File: src/rtl/i2c_arbiter_if.sv
// Signal bundle between the two I2C clients, the arbiter and the shared i2c_master.
// The master modport is the arbiter's view; the slave modport is the clients' and master's view.
interface i2c_arbiter_if;
  // Handshakes:
  //   req/gnt: req[i] is a level held by client i. gnt is one-hot and lasts one whole I2C transaction.
  //     A drop of req while granted is ignored. done[i] pulses for one cycle as the grant ends.
  //   m_start/m_ready: m_start rises only while m_ready=1. It is held until m_ready falls.
  //     The transaction then runs until m_ready rises again.
  //   data strobes: m_data_req/m_data_ready reach only the owner.
  //     The owner refreshes its cli_data byte after each data_req pulse.
  logic [1:0]  req;
  logic [13:0] cli_addr;
  logic [1:0]  cli_rw;
  logic [9:0]  cli_packets;
  logic [15:0] cli_data;
  logic [1:0]  gnt;
  logic [1:0]  done;
  logic [1:0]  cli_data_req;
  logic [1:0]  cli_data_ready;
  logic        err;
  logic        m_start;
  logic [6:0]  m_addr;
  logic        m_rw;
  logic [4:0]  m_packets;
  logic [7:0]  m_data;
  logic        m_ready;
  logic        m_data_req;
  logic        m_data_ready;

  modport master (
    input  req, cli_addr, cli_rw, cli_packets, cli_data,
    input  m_ready, m_data_req, m_data_ready,
    output gnt, done, cli_data_req, cli_data_ready, err,
    output m_start, m_addr, m_rw, m_packets, m_data
  );

  modport slave (
    output req, cli_addr, cli_rw, cli_packets, cli_data,
    output m_ready, m_data_req, m_data_ready,
    input  gnt, done, cli_data_req, cli_data_ready, err,
    input  m_start, m_addr, m_rw, m_packets, m_data
  );
endinterface

File: src/rtl/i2c_arbiter.sv
// Round-robin owner selection for one shared i2c_master, one whole transaction per grant.
// A fixed guard gap follows each transaction. Timeouts set a sticky err flag.
module i2c_arbiter #(
  parameter int GUARD_CYCLES   = 100,
  parameter int LAUNCH_TIMEOUT = 255,
  parameter int BUSY_TIMEOUT   = 2000000
) (
  input  logic        clk,
  input  logic        reset,
  i2c_arbiter_if.master bus,
  output logic [1:0]  dbg_state
);
  typedef enum logic [1:0] {IDLE = 2'd0, LAUNCH = 2'd1, BUSY = 2'd2, GUARD = 2'd3} state_e;

  localparam logic [31:0] LAUNCH_LIM = 32'(LAUNCH_TIMEOUT);
  localparam logic [31:0] BUSY_LIM   = 32'(BUSY_TIMEOUT);
  localparam logic [31:0] GUARD_LIM  = 32'(GUARD_CYCLES - 1);

  state_e      state_q, state_d;
  logic [31:0] cnt_q, cnt_d;
  logic [1:0]  gnt_q, gnt_d;
  logic [1:0]  done_q, done_d;
  logic        err_q, err_d;
  logic        m_start_q, m_start_d;
  logic        owner_q, owner_d;
  logic        last_q, last_d;
  logic [6:0]  addr_q, addr_d;
  logic        rw_q, rw_d;
  logic [4:0]  pk_q, pk_d;
  logic        winner;

  always_ff @(posedge clk or posedge reset) begin
    if (reset) begin
      state_q   <= IDLE;
      cnt_q     <= '0;
      gnt_q     <= '0;
      done_q    <= '0;
      err_q     <= 1'b0;
      m_start_q <= 1'b0;
      owner_q   <= 1'b0;
      last_q    <= 1'b1;
      addr_q    <= '0;
      rw_q      <= 1'b1;
      pk_q      <= '0;
    end else begin
      state_q   <= state_d;
      cnt_q     <= cnt_d;
      gnt_q     <= gnt_d;
      done_q    <= done_d;
      err_q     <= err_d;
      m_start_q <= m_start_d;
      owner_q   <= owner_d;
      last_q    <= last_d;
      addr_q    <= addr_d;
      rw_q      <= rw_d;
      pk_q      <= pk_d;
    end
  end

  always_comb begin
    state_d   = state_q;
    cnt_d     = cnt_q + 32'd1;
    gnt_d     = gnt_q;
    done_d    = '0;
    err_d     = err_q;
    m_start_d = m_start_q;
    owner_d   = owner_q;
    last_d    = last_q;
    addr_d    = addr_q;
    rw_d      = rw_q;
    pk_d      = pk_q;
    // With both requesting, the client that did not finish last goes next.
    winner    = (bus.req == 2'b10) ? 1'b1 : (bus.req == 2'b11) ? ~last_q : 1'b0;
    unique case (state_q)
      IDLE: begin
        cnt_d = '0;
        if (bus.m_ready && (bus.req != 2'b00)) begin
          state_d   = LAUNCH;
          owner_d   = winner;
          gnt_d     = winner ? 2'b10 : 2'b01;
          addr_d    = winner ? bus.cli_addr[13:7] : bus.cli_addr[6:0];
          rw_d      = winner ? bus.cli_rw[1] : bus.cli_rw[0];
          pk_d      = winner ? bus.cli_packets[9:5] : bus.cli_packets[4:0];
          m_start_d = 1'b1;
        end
      end
      LAUNCH: begin
        if (!bus.m_ready) begin
          state_d   = BUSY;
          cnt_d     = '0;
          m_start_d = 1'b0;
        end else if (cnt_q >= LAUNCH_LIM) begin
          state_d   = GUARD;
          cnt_d     = '0;
          m_start_d = 1'b0;
          gnt_d     = '0;
          err_d     = 1'b1;
        end
      end
      BUSY: begin
        if (bus.m_ready) begin
          state_d = GUARD;
          cnt_d   = '0;
          done_d  = gnt_q;
          gnt_d   = '0;
          last_d  = owner_q;
        end else if (cnt_q >= BUSY_LIM) begin
          state_d = GUARD;
          cnt_d   = '0;
          gnt_d   = '0;
          err_d   = 1'b1;
        end
      end
      GUARD: begin
        if (cnt_q >= GUARD_LIM) begin
          state_d = IDLE;
          cnt_d   = '0;
        end
      end
      default: state_d = IDLE;
    endcase
  end

  always_comb begin
    bus.gnt            = gnt_q;
    bus.done           = done_q;
    bus.err            = err_q;
    bus.m_start        = m_start_q;
    bus.m_addr         = addr_q;
    bus.m_rw           = rw_q;
    bus.m_packets      = pk_q;
    bus.m_data         = '0;
    if (gnt_q != 2'b00) bus.m_data = owner_q ? bus.cli_data[15:8] : bus.cli_data[7:0];
    bus.cli_data_req   = gnt_q & {2{bus.m_data_req}};
    bus.cli_data_ready = gnt_q & {2{bus.m_data_ready}};
    dbg_state          = state_q;
  end
endmodule

File: src/flat_wrapper.sv
// flat-port wrapper written by rule: the top's interface ports become plain ports
module i2c_arbiter_flat 
#(
  parameter int GUARD_CYCLES   = 100,
  parameter int LAUNCH_TIMEOUT = 255,
  parameter int BUSY_TIMEOUT   = 2000000
)
  (clk, reset, dbg_state, bus_req, bus_cli_addr, bus_cli_rw, bus_cli_packets, bus_cli_data, bus_m_ready, bus_m_data_req, bus_m_data_ready, bus_gnt, bus_done, bus_cli_data_req, bus_cli_data_ready, bus_err, bus_m_start, bus_m_addr, bus_m_rw, bus_m_packets, bus_m_data);
  i2c_arbiter_if bus_i ();
  input  logic clk;
  input  logic reset;
  output logic [1:0] dbg_state;
  input wire logic [$bits(bus_i.req)-1:0] bus_req;
  input wire logic [$bits(bus_i.cli_addr)-1:0] bus_cli_addr;
  input wire logic [$bits(bus_i.cli_rw)-1:0] bus_cli_rw;
  input wire logic [$bits(bus_i.cli_packets)-1:0] bus_cli_packets;
  input wire logic [$bits(bus_i.cli_data)-1:0] bus_cli_data;
  input wire logic [$bits(bus_i.m_ready)-1:0] bus_m_ready;
  input wire logic [$bits(bus_i.m_data_req)-1:0] bus_m_data_req;
  input wire logic [$bits(bus_i.m_data_ready)-1:0] bus_m_data_ready;
  output wire logic [$bits(bus_i.gnt)-1:0] bus_gnt;
  output wire logic [$bits(bus_i.done)-1:0] bus_done;
  output wire logic [$bits(bus_i.cli_data_req)-1:0] bus_cli_data_req;
  output wire logic [$bits(bus_i.cli_data_ready)-1:0] bus_cli_data_ready;
  output wire logic [$bits(bus_i.err)-1:0] bus_err;
  output wire logic [$bits(bus_i.m_start)-1:0] bus_m_start;
  output wire logic [$bits(bus_i.m_addr)-1:0] bus_m_addr;
  output wire logic [$bits(bus_i.m_rw)-1:0] bus_m_rw;
  output wire logic [$bits(bus_i.m_packets)-1:0] bus_m_packets;
  output wire logic [$bits(bus_i.m_data)-1:0] bus_m_data;
  assign bus_i.req = bus_req;
  assign bus_i.cli_addr = bus_cli_addr;
  assign bus_i.cli_rw = bus_cli_rw;
  assign bus_i.cli_packets = bus_cli_packets;
  assign bus_i.cli_data = bus_cli_data;
  assign bus_i.m_ready = bus_m_ready;
  assign bus_i.m_data_req = bus_m_data_req;
  assign bus_i.m_data_ready = bus_m_data_ready;
  assign bus_gnt = bus_i.gnt;
  assign bus_done = bus_i.done;
  assign bus_cli_data_req = bus_i.cli_data_req;
  assign bus_cli_data_ready = bus_i.cli_data_ready;
  assign bus_err = bus_i.err;
  assign bus_m_start = bus_i.m_start;
  assign bus_m_addr = bus_i.m_addr;
  assign bus_m_rw = bus_i.m_rw;
  assign bus_m_packets = bus_i.m_packets;
  assign bus_m_data = bus_i.m_data;
  i2c_arbiter #(.GUARD_CYCLES(GUARD_CYCLES), .LAUNCH_TIMEOUT(LAUNCH_TIMEOUT), .BUSY_TIMEOUT(BUSY_TIMEOUT)) u_core (.clk(clk), .reset(reset), .bus(bus_i), .dbg_state(dbg_state));
endmodule
File: config.mk
export PLATFORM = ihp-sg13g2
export DESIGN_NAME = i2c_arbiter_flat
export DESIGN_NICKNAME = d
export VERILOG_FILES = /design/src/rtl/i2c_arbiter_if.sv /design/src/rtl/i2c_arbiter.sv /design/src/flat_wrapper.sv
export SDC_FILE = /design/constraint.sdc
export NUM_CORES = 1
export LEC_CHECK = 0
export ABC_AREA = 1
export BUFFER_PORTS_ARGS = -buffer_cell sg13g2_buf_4
export CAP_MARGIN = 40
export CORE_UTILIZATION = 50
export DETAILED_ROUTE_END_ITERATION = 16
export GPL_TIMING_DRIVEN = 0
export PLACE_DENSITY = 0.93
export SLEW_MARGIN = 20
export SYNTH_ARGS = -nofsm -noshare
export SYNTH_HDL_FRONTEND = slang
export SYNTH_SLANG_ARGS = --single-unit
File: constraint.sdc
create_clock -name clk -period 2.2 [get_ports clk]
set_clock_uncertainty 0.2 [all_clocks]
set_input_delay 0.33 -clock clk [delete_from_list [all_inputs] [get_ports clk]]
set_output_delay 0.33 -clock clk [all_outputs]
set_load 0.01 [all_outputs]
# Word level (Yosys, flattened, before mapping)

Cells that the tools add are included.

$add $sub $neg: 1
Order comparisons: 3
Equality and inequality tests: 13
Mux-type cells: 38
Bitwise logic cells: 3
Reductions and logical operators: 13

Operators with widths:

| cell                                                   | count |
|---|---|
| two-way mux 32 bit                                     | 5 |
| case mux 32 bit (4 select lines)                       | 1 |
| adder 32 x 1 -> 32 bit (second input constant)         | 1 |
| >= comparator 32 x 21 -> 1 bit (second input constant) | 1 |
| >= comparator 32 x 7 -> 1 bit (second input constant)  | 1 |
| >= comparator 32 x 8 -> 1 bit (second input constant)  | 1 |
| two-way mux 2 bit                                      | 14 |
| two-way mux 8 bit                                      | 2 |
| two-way mux 1 bit                                      | 10 |
| AND reduction 5 bit                                    | 2 |
| equality test 2 bit (second input constant)            | 4 |
| inequality test 2 x 1 -> 1 bit (second input constant) | 4 |
| case mux 2 bit (4 select lines)                        | 1 |
| nonzero test 2 bit                                     | 4 |
| two-way mux 7 bit                                      | 1 |
| inequality test 3 x 2 -> 1 bit (second input constant) | 2 |
| case mux 2 bit (3 select lines)                        | 1 |
| two-way mux 5 bit                                      | 1 |
| bitwise AND 2 bit                                      | 2 |
| inequality test 2 bit (second input constant)          | 2 |
| case mux 1 bit (2 select lines)                        | 2 |
| AND reduction 2 bit                                    | 2 |
| AND reduction 4 bit                                    | 1 |
| AND reduction 3 bit                                    | 1 |
| 5 further kinds                                        | 5 |

Register bits after elaboration: 55
Input port bits: 49
Output and inout bits: 33
Word-level logic and storage cells: 82

# Longest topological paths before layout

Gate-level depths: netlist of the first run.

Depth after elaboration: 6
Depth in mapped cells: 12
Depth with buffers taken out: 11

# Worst setup path after synthesis of the first run

OpenSTA, ideal clock, no wires.

Path type: flip-flop to flip-flop
Start: register u_core.cnt_q[0]
End: register u_core.cnt_q[19]
Library setup time: 118 ps
Data arrival time: 1,212 ps
Required time: 1,882 ps
Path slack: 670 ps
Cell stages (with the launch flop): 10
Path buffers: 0
Period minus slack after synthesis: 1,530 ps
Path through: dfrbpq_1 > nand3_1 > nor3_2 > nand4_1 > nor3_2 > nand4_1 > nor3_2 > nand4_1 > nand2_1 > nor2_1

Word-level cells in the longest chain between the ends: 4
Elaborated cells on any way between the ends: 10
Classes of those cells: add/sub (1); order compare (3); mux (6)

RTL lines:

| element                                        | RTL line                              | source |
|---|---|---|
| start, declared                                | i2c_arbiter.sv:20                     | `logic [31:0] cnt_q, cnt_d;` |
| start signal, assigned                         | i2c_arbiter.sv:47                     | `cnt_q <= cnt_d;` |
| adder 32 x 1 -> 32 bit (tied with other cells) | i2c_arbiter.sv:62                     | `cnt_d = cnt_q + 32'd1;` |
| two-way mux 32 bit, on equally long branches   | i2c_arbiter.sv:107, i2c_arbiter.sv:92 |  |
| two-way mux 32 bit, on equally long branches   | i2c_arbiter.sv:101, i2c_arbiter.sv:88 |  |
| case mux 32 bit (4 select lines) *             | i2c_arbiter.sv:74                     | `unique case (state_q)` |
| named net u_core.cnt_d[19]                     | i2c_arbiter.sv:20                     |  |

The timed path passes the listed nets; every way through them passes the cells marked *.
A chain may end at the register's enable or synchronous reset.

# Worst setup path after layout of the first run

Start: register u_core.cnt_q[11]
End: register u_core.gnt_q[1] (netlist: u_core.bus.gnt[1])

Word-level cells in the longest chain between the ends: 3
Elaborated cells on any way between the ends: 5
Classes of those cells: order compare (2); eq/ne (2); reduce/logical (1)

RTL lines:

| element                                                                                    | RTL line                              | source |
|---|---|---|
| >= comparator 32 x 21 -> 1 bit or >= comparator 32 x 8 -> 1 bit (tied branches)            | i2c_arbiter.sv:107, i2c_arbiter.sv:92 |  |
| inequality test 3 x 2 -> 1 bit (no line) or inequality test 2 x 1 -> 1 bit (tied branches) | n/a                                   |  |
| AND reduction 5 bit (no line) *                                                            | n/a                                   |  |
| end signal, assigned                                                                       | i2c_arbiter.sv:48                     | `gnt_q <= gnt_d;` |
| end, declared                                                                              | i2c_arbiter.sv:21                     | `logic [1:0] gnt_q, gnt_d;` |

Mark *: on every way between the ends. The rest lies on a longest branch, timed or not.

==> impl_summary.txt, run 1 <==
----------------------------------------------------
[STA]
  Worst Tran Pin Value ... 0.299 ns
  Final Max Slew Viols ... 0
  Unrepaired setup endpoints after global routing ... no
  Final worst-path cycle share ... 86.7%
  PnR worst setup slack ... 0.293 ns
  Final count of hold timing violations ... 0
  Max-fanout violation count ... 0
  Slew margin rel. ... 88.1%
  F_max ... 524 MHz
  Endpoints failing setup ... 0
  Total Negative Setup Slacks ... 0 ns
  Min Clock Period, post-route ... 1.91 ns

[Synth]
  Distinct cell type count after synthesis ... 18
  Most used standard cells in the synthesized netlist ... 56 x sg13g2_nand2_1, 44 x sg13g2_dfrbpq_1, 42 x sg13g2_inv_1
  Number of instances in the synthesized netlist ... 287
  Most common flop cell mapped by yosys ... sg13g2_dfrbpq_1
  Total nets after synthesis ... 336
  Fraction of post-synthesis cell area in the top cell type by area ... 52.6%
  Main combinational cell family by area after synthesis ... simple AND/OR/NAND/NOR gates
  Multiplexer share of the synthesized area ... 0%
  Top cells by area, synth ... sg13g2_dfrbpq_1 53%, sg13g2_nand2_1 9.9%, sg13g2_o21ai_1 7.1%
  Compound-Gate Fraction of Synth Area ... 10.5%
  Number of warnings reported in the yosys synthesis log ... 1
  Post-Synthesis Mean Instance Area ... 14.3 µm²
  Cell taking the most area after synthesis ... sg13g2_dfrbpq_1
  Xor/xnor share of the synthesized area ... 0.354%
  Proportion of synthesized chip area in sequential cells ... 52.6%
  Library cell with the highest instance count after synthesis ... sg13g2_nand2_1
  Share of synthesized cell area in and, or, nand and nor gates ... 29.5%
  Flip-flop and latch count after synthesis ... 44
  Post-synthesis instance area ... 4100 µm²

[Setup path]
  Instance count on the critical path ... 13
  Category of the most critical setup path ... reg2reg
  Slowest-stage cell, CP ... sg13g2_dfrbpq_1
  CP Max Fanout ... 8
  CP Buf/Inv Count ... 2
  Type of element capturing the critical path ... register
  Cells along the critical path ... nor4_1, nand3_1, o21ai_1, nand2b_1, nand4_1, nand2b_1, nand2_1, nor2b_1, buf_2, buf_1, nand2_1, nand2_1, nand2_1
  Depth of the most critical reg-to-reg path ... 13
  Required time reported for the critical path endpoint ... 2.11 ns
  Arrival @ worst endpoint ... 1.81 ns
  Startpoint kind of the worst setup timing path ... register
  Longest individual stage delay on the worst path ... 0.22 ns
  Cell class contributing the biggest share of worst-path delay ... simple AND/OR/NAND/NOR gates
  Cell repeated most along the worst path ... sg13g2_nand2_1

[Clock tree]
  Insertion delay to the later sink of the worst-skew pair ... 0.23 ns
  Inserted Clock Buffers ... 9
  # hold bufs at CTS ... 0
  Clk Tree Root Cell ... sg13g2_buf_4
  H-tree levels ... 3
  Post-CTS Setup Bufs ... 0
  Clk pin slew, worst setup/hold paths ... 0.04 ns
  Cts repair resizes ... 0
  Longest Clk Path Bufs ... 2
  CTS sink cnt ... 44
  CTS tree ... built

[Route]
  Length of routed Metal4 wiring ... 194 µm
  Final wirelength ... 9.17 mm
  Metal3 routed wirelength ... 4.35 mm
  Sum of routed wire segments on Metal2 ... 4.63 mm
  DR pass1 iterations ... 4
  Per-cell via count in the routed design ... 5.60
  Routed wire per std cell ... 23.2 µm
  Total via count in the routed design ... 2216
  Post-route ant nets ... 0
  Number of DRC markers after the initial detailed-route iteration ... 112
  DRC ... 0

[Power]
  Leakage component of the power ... 183 nW
  Worst VDD drop ... 6090 µV
  Switching power ... 0.000677 W
  Combinational cell fraction of total power ... 31.8%
  Part of the total power dissipated in the clock network ... 12.6%
  Net switching share of the total power ... 26.2%
  Relative contribution of sequential cells to total power ... 55.6%
  Power after layout ... 0.00258 W
  PD cells ... 466 nW/µm²
  Internal Power ... 0.00190 W

[GRT]
  Pin count of the biggest net entering global routing ... 9
  Vias in the first global route ... 2281
  Grt total ovfl ... 0
  Global-route wire length before repair ... 14.6 mm
  Total global-route track usage ... 8.32%
  Initial antenna violation count ... 0

[Finish]
  Layout Nets ... 443
  Fraction of final layout cells sized beyond drive strength 1 ... 24.5%
  Area added between synthesis and finish ... 35.1%
  Final design instance area without fill ... 5540 µm²
  Area of the multi-input gates ... 1650 µm²
  Number of inserted diodes ... 0
  Area of all sequential standard cells ... 2160 µm²
  Final instance count without filler cells ... 396
  Layout fillers ... 379

[Placed design]
  Area after detailed placement ... 5380 µm²
  Post-DP HPWL ... 7.41 mm
  Last weighted congestion value of the routability-driven placer ... 0.601
  Placed Cells ... 383
  Minimum setup slack after placement ... 0.349 ns
  Port Buffers ... 81

[Floorplan]
  Core area ... 7850 µm²
  Number of tapcells ... 0
  Number of I/O pins ... 82
  Initial cell density of the core ... 52.2%
  Horizontal die dimension ... 126 µm
  Die Area ... 15800 µm²
  Placement row count ... 23
  Vertical die dimension ... 126 µm

[Run]
  Reported max-cap violation count ... 0

[Worst hold path]
  Number of instances on the worst hold path ... 1
  Path category of the worst min-delay check ... reg2reg

[Run status]
  Outcome ... complete, no violations

----------------------------------------------------
-- worst reg2reg max path, delay by kind of cell (launching register included) --
family | cells | stage delay [ns]
AND/OR/NAND/NOR | 10 | 1.02
AO/OA/AOI/OAI | 1 | 0.12
buffers and inverters | 2 | 0.23
flip-flops | 1 | 0.22
-- metal layers --
metal   vias up  GRT usage, %  share of wire, %
Metal1     1180             -                 -
Metal2      990          20.5                51
Metal3       46          13.6                47
Metal4        0             0               2.1
Metal5        -             0                 0
-- metrics by stage --
step                utilization (%)  hold slack, ns
global route                   70.6          0.0934
finish                         70.6          0.0895
floorplan                         -          0.0598
detailed placement             68.6          0.0765
CTS                            70.6          0.0896
global placement               67.2          0.0754
-- flip-flops by register name, indices dropped and copies added (netlist names) --
signal                flops
u_core.bus.done           2
u_core.dbg_state          2
u_core.bus.m_start        1
u_core.bus.gnt            2
u_core.bus.m_addr         7
u_core.cnt_q             21
u_core.bus.m_packets      5
u_core.bus.err            1
u_core.owner_q            1
u_core.bus.m_rw           1
u_core.last_q             1
-- layout make-up --
| class | count | share of cell area, % |
|---|---|---|
| multi-input combinational | 193 | 29.9 |
| timing repair buffer | 96 | 23.2 |
| sequential | 44 | 38.9 |
| buffer | 8 | 1.08 |
| clock buffer | 9 | 2.36 |
| inverter | 42 | 4.13 |
| clock inverter | 4 | 0.393 |
-- final timing paths --
check	end	slack, ns	start
max	u_core.bus.gnt[1]	0.29	u_core.cnt_q[11]
min	u_core.cnt_q[0]	0.09	u_core.cnt_q[0]
max reg2reg	u_core.bus.gnt[1]	0.29	u_core.cnt_q[11]
min reg2reg	u_core.cnt_q[0]	0.09	u_core.cnt_q[0]
max in group asynchronous	u_core.bus.m_addr[6]	1.12	reset
min in group asynchronous	u_core.cnt_q[1]	0.36	reset
-- layout by cell type (no fill, tap or decap), drive strengths merged, types with 2 or more instances in the layout --
| master | n |
|---|---|
| nand4 | 8 |
| nand2b | 2 |
| buf | 113 |
| nand2 | 56 |
| inv | 46 |
| nor3 | 26 |
| nand3 | 6 |
| nor4 | 3 |
| a21oi | 14 |
| dfrbpq | 44 |
| o21ai | 32 |
| nor2b | 4 |
| nor2 | 39 |
-- kinds of logic after synthesis --
| group | count (synthesis) |
|---|---|
| AO/OA/AOI/OAI | 47 |
| XOR/XNOR | 1 |
| buffers and inverters | 50 |
| flip-flops | 44 |
| AND/OR/NAND/NOR | 145 |
-- power groups by stage --
stage / sequential (W) / combinational (W) / clock (W)
2_1_floorplan: 0.00145 / 0.000347 / 0
3_3_place_gp: 0.00145 / 0.000770 / 0
3_5_place_dp: 0.00145 / 0.000821 / 0
4_1_cts: 0.00144 / 0.000829 / 0.000335
5_1_grt: 0.00145 / 0.000904 / 0.000367
6_report: 0.00144 / 0.000820 / 0.000325
(Power assumes the default switching activity.)
==> inputs of run 2 (changes only) <==
--- a/config.mk
+++ b/config.mk
@@ -8,6 +8,7 @@
 export ABC_AREA = 1
 export BUFFER_PORTS_ARGS = -buffer_cell sg13g2_buf_4
 export CAP_MARGIN = 40
+export CORE_MARGIN = 25
 export CORE_UTILIZATION = 50
 export DETAILED_ROUTE_END_ITERATION = 16
 export GPL_TIMING_DRIVEN = 0
==> run 2 against run 1 <==
- non-clock buffer count increased by 2
- cell count grew 0.51%
- via count about the same
- clock power barely moved
- total power up 0.43%
- core utilization is 0.56 points higher
- cell area grew 0.26%
- sequential power is essentially flat
- fmax up 0.38%
- setup slack better by 0.0072 ns
- sequential share of layout area decreased by 0.10 points
- critical endpoint unchanged
- largest cell class unchanged
- largest power group unchanged
==> impl_summary.txt, run 2 (synthesis results as in run 1) <==
----------------------------------------------------
[Run status]
  Outcome ... complete, no violations

[STA]
  Final Max Slew Viols ... 0 (unchanged)
  Endpoints failing setup ... 0 (unchanged)
  Min Clock Period, post-route ... 1.90 ns (-0.00722 ns)
  Final count of hold timing violations ... 0 (unchanged)
  PnR worst setup slack ... 0.301 ns (+0.00722 ns)
  Total Negative Setup Slacks ... 0 ns (unchanged)
  Worst Tran Pin Value ... 0.308 ns (+0.00879 ns)
  Unrepaired setup endpoints after global routing ... no
  Final worst-path cycle share ... 86.3% (-0.33 points)
  Max-fanout violation count ... 0 (unchanged)
  F_max ... 526 MHz (+0.38%)
  Slew margin rel. ... 87.7% (-0.35 points)

[Finish]
  Number of inserted diodes ... 0 (unchanged)
  Fraction of final layout cells sized beyond drive strength 1 ... 24.4% (-0.12 points)
  Layout Nets ... 445 (+0.45%)
  Reg with most FFs ... u_core.cnt_q
  Commonest non-fill, non-tap cell in the layout ... sg13g2_buf_4
  Number of flip-flops in the largest register ... 21 (unchanged)
  Layout fillers ... 353 (-6.9%)
  Area added between synthesis and finish ... 35.4%
  Area of the multi-input gates ... 1650 µm² (unchanged)
  Most frequent cells in the layout ... 90 x sg13g2_buf_4, 56 x sg13g2_nand2_1, 46 x sg13g2_inv_1, 44 x sg13g2_dfrbpq_1, 39 x sg13g2_nor2_1
  Area of all sequential standard cells ... 2160 µm² (unchanged)

[Clock tree]
  Cts repair resizes ... 0 (unchanged)
  Inserted Clock Buffers ... 9 (unchanged)
  CTS sink cnt ... 44 (unchanged)
  H-tree levels ... 3 (unchanged)
  Clk pin slew, worst setup/hold paths ... 0.04 ns (about the same)
  Insertion delay to the later sink of the worst-skew pair ... 0.23 ns (about the same)
  CTS tree ... built
  # hold bufs at CTS ... 0 (unchanged)
  Longest Clk Path Bufs ... 2 (unchanged)
  Post-CTS Setup Bufs ... 0 (unchanged)
  Clk Tree Root Cell ... sg13g2_buf_4

[Setup path]
  Required time reported for the critical path endpoint ... 2.11 ns (about the same)
  Reg-to-reg endpoint ... u_core.bus.gnt[1]
  Worst setup slack for register-to-register paths ... 0.30 ns (about the same)
  Reg-to-reg startpoint ... u_core.cnt_q[11]
  Startpoint kind of the worst setup timing path ... register
  Depth of the most critical reg-to-reg path ... 13 (unchanged)
  Category of the most critical setup path ... reg2reg
  Type of element capturing the critical path ... register
  Arrival @ worst endpoint ... 1.81 ns (about the same)
  CP Max Fanout ... 8 (unchanged)

[Power]
  Power after layout ... 0.00259 W (+0.43%)
  Worst VDD drop ... 7700 µV (+27%)
  PD cells ... 467 nW/µm² (+0.17%)
  Leakage component of the power ... 184 nW (+0.55%)

[Floorplan]
  Number of I/O pins ... 82 (unchanged)
  Die Area ... 19800 µm² (+25%)
  Number of tapcells ... 0 (unchanged)
  Horizontal die dimension ... 141 µm (+12%)
  Placement row count ... 23 (unchanged)
  Initial cell density of the core ... 52.5% (+0.28 points)
  Core area ... 7800 µm² (-0.53%)
  Vertical die dimension ... 141 µm (+12%)

[Run]
  Reported max-cap violation count ... 0 (unchanged)

[Worst hold path]
  Number of instances on the worst hold path ... 1 (unchanged)
  Origin of the worst min-delay path ... u_core.cnt_q[0]
  Hold worst-path end ... u_core.cnt_q[0]
  Path category of the worst min-delay check ... reg2reg

[GRT]
  Vias in the first global route ... 2322 (+1.8%)
  Initial antenna violation count ... 0 (unchanged)
  Total global-route track usage ... 7.10% (-1.2 points)
  Pin count of the biggest net entering global routing ... 9 (unchanged)
  Grt total ovfl ... 0 (unchanged)
  Global-route wire length before repair ... 15.5 mm (+6.2%)

[Route]
  Post-route ant nets ... 0 (unchanged)
  Number of DRC markers after the initial detailed-route iteration ... 192 (+71%)
  DRC ... 0 (unchanged)
  Total via count in the routed design ... 2215 (-0.045%)
  Final wirelength ... 9.88 mm (+7.7%)
  Routed wire per std cell ... 24.8 µm (+7.1%)
  DR pass1 iterations ... 4 (unchanged)
  Per-cell via count in the routed design ... 5.57 (-0.55%)

[Placed design]
  Last weighted congestion value of the routability-driven placer ... 0.586 (-2.5%)
  Minimum setup slack after placement ... 0.338 ns (-0.0117 ns)
  Post-DP HPWL ... 8.32 mm (+12%)
  Port Buffers ... 81 (unchanged)

----------------------------------------------------
## run 2: metrics by stage
step	cells	cell area (µm²)	util, %	hold slack (ns)
2_1_floorplan	287	4100	-	0.0598
3_3_place_gp	368	5270	67.6	0.0740
3_5_place_dp	385	5400	69.2	0.0758
4_1_cts	398	5550	71.1	0.0892
5_1_grt	398	5550	71.1	0.0813
6_report	398	5550	71.1	0.0900
## run 2: cell type report
| cell class | count | area share, % |
|---|---|---|
| plain buffers | 8 | 1.08 |
| clock buffers | 9 | 2.35 |
| clock inverters | 4 | 0.392 |
| inverters | 42 | 4.12 |
| multi-input cells | 193 | 29.8 |
| flip-flops and latches | 44 | 38.8 |
| repair buffers | 98 | 23.4 |
## run 2: worst max-delay path, cell delays in order, from the launching register on
cell and delay (ns):
sg13g2_dfrbpq_1 0.21, sg13g2_nor4_1 0.25, sg13g2_nand3_1 0.19, sg13g2_o21ai_1 0.13, sg13g2_nand2b_1 0.08, sg13g2_nand4_1 0.06, sg13g2_nand2b_1 0.13, sg13g2_nand2_1 0.08
sg13g2_nor2b_1 0.04, sg13g2_buf_2 0.08, sg13g2_buf_1 0.14, sg13g2_nand2_1 0.11, sg13g2_nand2_1 0.07, sg13g2_nand2_1 0.03
## run 2: where the power goes
part	total [W]	switching, W	internal, W
Combinational	0.000830	0.000428	0.000402
Clock	0.000328	0.000172	0.000156
Sequential	0.00143	0.0000872	0.00135
## run 2: worst max path at each step
stage | startpoint | to | slack (ns) | depth (start not counted)
2_1_floorplan | u_core.cnt_q[0] | u_core.cnt_q[19] | 0.67 | 9
3_3_place_gp | reset | u_core.bus.m_packets[4] | 0.38 | 2
3_5_place_dp | u_core.cnt_q[11] | u_core.bus.gnt[1] | 0.34 | 13
4_1_cts | u_core.cnt_q[11] | u_core.bus.gnt[1] | 0.29 | 13
5_1_grt | u_core.cnt_q[11] | u_core.bus.gnt[1] | 0.07 | 13
6_report | u_core.cnt_q[11] | u_core.bus.gnt[1] | 0.30 | 13
## run 2: per-layer routing
metal / routed length (µm) / track usage (%)
Metal5: 23 / 0
Metal4: 248 / 0
Metal3: 4410 / 11.3
Metal2: 5200 / 17.9
==> inputs of run 3 (changes only) <==
--- a/config.mk
+++ b/config.mk
@@ -5,14 +5,13 @@
 export SDC_FILE = /design/constraint.sdc
 export NUM_CORES = 1
 export LEC_CHECK = 0
-export ABC_AREA = 1
 export BUFFER_PORTS_ARGS = -buffer_cell sg13g2_buf_4
 export CAP_MARGIN = 40
 export CORE_MARGIN = 25
-export CORE_UTILIZATION = 50
+export CORE_UTILIZATION = 51
 export DETAILED_ROUTE_END_ITERATION = 16
 export GPL_TIMING_DRIVEN = 0
-export PLACE_DENSITY = 0.93
+export PLACE_DENSITY = 0.94
 export SLEW_MARGIN = 20
 export SYNTH_ARGS = -nofsm -noshare
 export SYNTH_HDL_FRONTEND = slang
==> run 3 against run 2 <==
- cell count fell by 13%
- clock power increased by 1%
- sequential share of layout area shrank 0.28 points
- fmax increased by 1.4%
- highest routed layer is now Metal4
- die area fell by 0.20%
- total power is 3.1% higher
- combinational power rose by 6.3%
- core utilization grew 0.51 points
- synthesized cell count fell by 17%
- largest cell class unchanged
- non-clock buffer count decreased by 5
==> impl_summary.txt, run 3 <==
----------------------------------------------------
[Finish]
  Layout Nets ... 392 (-12%)
  Commonest non-fill, non-tap cell in the layout ... sg13g2_buf_4
  Area added between synthesis and finish ... 34.1%
  Number of inserted diodes ... 0 (unchanged)
  Reg with most FFs ... u_core.cnt_q
  Number of flip-flops in the largest register ... 21 (unchanged)
  Area of the multi-input gates ... 1880 µm² (+14%)
  Fraction of final layout cells sized beyond drive strength 1 ... 27.2% (+2.9 points)
  Final instance count without filler cells ... 345 (-13%)
  Layout fillers ... 360 (+2.0%)
  Most frequent cells in the layout ... 91 x sg13g2_buf_4, 44 x sg13g2_dfrbpq_1, 29 x sg13g2_nand2_1, 29 x sg13g2_nor2_1, 26 x sg13g2_mux2_1
  Area of all sequential standard cells ... 2160 µm² (unchanged)

[Placed design]
  Placed Cells ... 332 (-14%)
  Port Buffers ... 81 (unchanged)
  Post-DP HPWL ... 8.10 mm (-2.7%)
  Last weighted congestion value of the routability-driven placer ... 0.604 (+3.1%)
  Minimum setup slack after placement ... 0.355 ns (+0.0172 ns)

[Power]
  Worst VDD drop ... 3410 µV (-56%)
  PD cells ... 478 nW/µm² (+2.4%)
  Leakage component of the power ... 180 nW (-1.9%)

[Synth]
  Number of instances in the synthesized netlist ... 238 (-17%)
  Library cell with the highest instance count after synthesis ... sg13g2_dfrbpq_1
  Post-Synthesis Mean Instance Area ... 17.5 µm² (+23%)
  Compound-Gate Fraction of Synth Area ... 6.05% (-4.4 points)
  Flip-flop and latch count after synthesis ... 44 (unchanged)
  Top cells by area, synth ... sg13g2_dfrbpq_1 52%, sg13g2_mux2_1 11%, sg13g2_nand2_1 5.1%
  Multiplexer share of the synthesized area ... 11.3% (+11 points)
  Most used standard cells in the synthesized netlist ... 44 x sg13g2_dfrbpq_1, 29 x sg13g2_nand2_1, 29 x sg13g2_nor2_1
  Main combinational cell family by area after synthesis ... simple AND/OR/NAND/NOR gates
  Distinct cell type count after synthesis ... 26 (+8)
  Xor/xnor share of the synthesized area ... 5.57% (+5.2 points)
  Most common flop cell mapped by yosys ... sg13g2_dfrbpq_1
  Cell taking the most area after synthesis ... sg13g2_dfrbpq_1
  Fraction of post-synthesis cell area in the top cell type by area ... 51.7% (-0.87 points)
  Total nets after synthesis ... 287 (-15%)
  Proportion of synthesized chip area in sequential cells ... 51.7% (-0.87 points)
  Number of warnings reported in the yosys synthesis log ... 1 (unchanged)
  Post-synthesis instance area ... 4170 µm² (+1.7%)
  Share of synthesized cell area in and, or, nand and nor gates ... 22.2% (-7.3 points)

[Setup path]
  Category of the most critical setup path ... reg2reg
  Arrival @ worst endpoint ... 1.77 ns (-0.04 ns)
  Cell repeated most along the worst path ... sg13g2_nand4_1
  CP Max Fanout ... 7 (-1)
  Depth of the most critical reg-to-reg path ... 6 (-7)
  CP Buf/Inv Count ... 1 (-1)
  Startpoint kind of the worst setup timing path ... register
  Cells along the critical path ... nand4_1, buf_4, nor4_2, nand4_1, or3_1, a21oi_1
  Type of element capturing the critical path ... register
  Slowest-stage cell, CP ... sg13g2_nand4_1
  Required time reported for the critical path endpoint ... 2.10 ns (about the same)
  Cell class contributing the biggest share of worst-path delay ... simple AND/OR/NAND/NOR gates
  Instance count on the critical path ... 6 (-7)
  Longest individual stage delay on the worst path ... 0.41 ns (+0.16 ns)

[STA]
  Slew margin rel. ... 82.9% (-4.8 points)
  Final Max Slew Viols ... 0 (unchanged)
  F_max ... 534 MHz (+1.4%)
  Final count of hold timing violations ... 0 (unchanged)
  Worst hold slack across all endpoints ... 0.0739 ns (-0.0161 ns)
  Final worst-path cycle share ... 85.1% (-1.2 points)
  Worst Tran Pin Value ... 0.429 ns (+0.121 ns)
  Max-fanout violation count ... 0 (unchanged)
  PnR worst setup slack ... 0.328 ns (+0.0271 ns)
  Unrepaired setup endpoints after global routing ... no
  Total Negative Setup Slacks ... 0 ns (unchanged)
  Endpoints failing setup ... 0 (unchanged)
  Min Clock Period, post-route ... 1.87 ns (-0.0271 ns)

[Route]
  Routed wire per std cell ... 28.6 µm (+15%)
  Number of DRC markers after the initial detailed-route iteration ... 115 (-40%)
  DRC ... 0 (unchanged)
  Total via count in the routed design ... 1987 (-10%)
  DR pass1 iterations ... 4 (unchanged)
  Final wirelength ... 9.86 mm (-0.14%)
  Per-cell via count in the routed design ... 5.76 (+3.5%)
  Post-route ant nets ... 0 (unchanged)

[Clock tree]
  Clk Tree Root Cell ... sg13g2_buf_4
  CTS tree ... built
  CTS sink cnt ... 44 (unchanged)
  Insertion delay to the later sink of the worst-skew pair ... 0.23 ns (about the same)
  Longest Clk Path Bufs ... 2 (unchanged)
  H-tree levels ... 3 (unchanged)
  Clk pin slew, worst setup/hold paths ... 0.04 ns (about the same)
  Post-CTS Setup Bufs ... 0 (unchanged)
  Inserted Clock Buffers ... 9 (unchanged)
  Cts repair resizes ... 0 (unchanged)
  # hold bufs at CTS ... 0 (unchanged)

[Floorplan]
  Die Area ... 19700 µm² (-0.20%)
  Number of tapcells ... 0 (unchanged)
  Vertical die dimension ... 140 µm (about the same)
  Number of I/O pins ... 82 (unchanged)
  Placement row count ... 23 (unchanged)
  Initial cell density of the core ... 53.4% (+0.88 points)
  Core area ... 7800 µm² (unchanged)
  Horizontal die dimension ... 140 µm (about the same)

[GRT]
  Vias in the first global route ... 2052 (-12%)
  Initial antenna violation count ... 0 (unchanged)
  Pin count of the biggest net entering global routing ... 9 (unchanged)
  Total global-route track usage ... 6.93% (-0.17 points)
  Grt total ovfl ... 0 (unchanged)
  Global-route wire length before repair ... 14.8 mm (-4.3%)

[Worst hold path]
  Number of instances on the worst hold path ... 2 (+1)
  Path category of the worst min-delay check ... in2reg

[Run status]
  Outcome ... complete, no violations

[Run]
  Reported max-cap violation count ... 0 (unchanged)

----------------------------------------------------
-- run 3: changes by cell type in the layout (fill, tap and decap cells not counted), sizes merged, moves of 5 or more --
| cell | previous run | this run |
|---|---|---|
| mux2 | 0 | 26 |
| nand2 | 56 | 29 |
| nor3 | 26 | 10 |
| nor2 | 39 | 29 |
| o21ai | 32 | 10 |
| buf | 115 | 110 |
| inv | 46 | 17 |
| and2 | 0 | 6 |
| xnor2 | 0 | 6 |
| xor2 | 1 | 10 |
-- run 3: metrics by stage --
step                total power [W]  util, %  cell area (µm²)
floorplan                   0.00186        -             4170
global placement            0.00230     68.5             5340
detailed placement          0.00235     69.7             5440
CTS                         0.00269     71.6             5590
global route                0.00280     71.6             5590
finish                      0.00267     71.6             5590
-- run 3: kinds of logic after synthesis --
logic type	count (synthesis)
multiplexers	26
buffers and inverters	20
AO/OA/AOI/OAI	26
AND/OR/NAND/NOR	106
flip-flops	44
XOR/XNOR	16
-- run 3: area by class of cell --
type	instances	share of cell area, %
flip-flops and latches	44	38.6
multi-input cells	174	33.7
clock buffers	9	2.34
repair buffers	94	22.7
clock inverters	4	0.389
inverters	13	1.27
plain buffers	7	1.04
-- run 3: report_power, final --
group	switching (W)	total, W	internal [W]
registers	0.0000984	0.00146	0.00136
logic	0.000401	0.000882	0.000481
clock network	0.000176	0.000332	0.000156
total	0.000676	0.00267	0.00200
-- run 3: path summary, 6_finish.rpt --
kind | to | slack (ns) | from
setup / recovery | u_core.cnt_q[19] | 0.33 | u_core.cnt_q[0]
hold / removal | u_core.bus.done[0] | 0.07 | bus_m_ready
setup reg to reg | u_core.cnt_q[19] | 0.33 | u_core.cnt_q[0]
hold reg to reg | u_core.last_q | 0.11 | u_core.last_q
max in group asynchronous | u_core.bus.m_addr[1] | 1.21 | reset
min in group asynchronous | u_core.cnt_q[8] | 0.24 | reset
-- run 3: worst reg2reg max path, stage delays in order (launching register included) --
cell             delay [ns]
sg13g2_dfrbpq_1        0.24
sg13g2_nand4_1         0.13
sg13g2_buf_4           0.12
sg13g2_nor4_2          0.33
sg13g2_nand4_1         0.41
sg13g2_or3_1           0.22
sg13g2_a21oi_1         0.09
-- run 3: layer usage --
| metal | share of wire (%) | GRT usage [%] | vias up | wire length (µm) |
|---|---|---|---|---|
| Metal3 | 43 | 10.5 | 38 | 4190 |
| Metal4 | 2.4 | 0.118 | 0 | 232 |
| Metal5 | 0 | 0 | - | 0 |
| Metal1 | - | - | 1061 | - |
| Metal2 | 55 | 18.1 | 888 | 5440 |
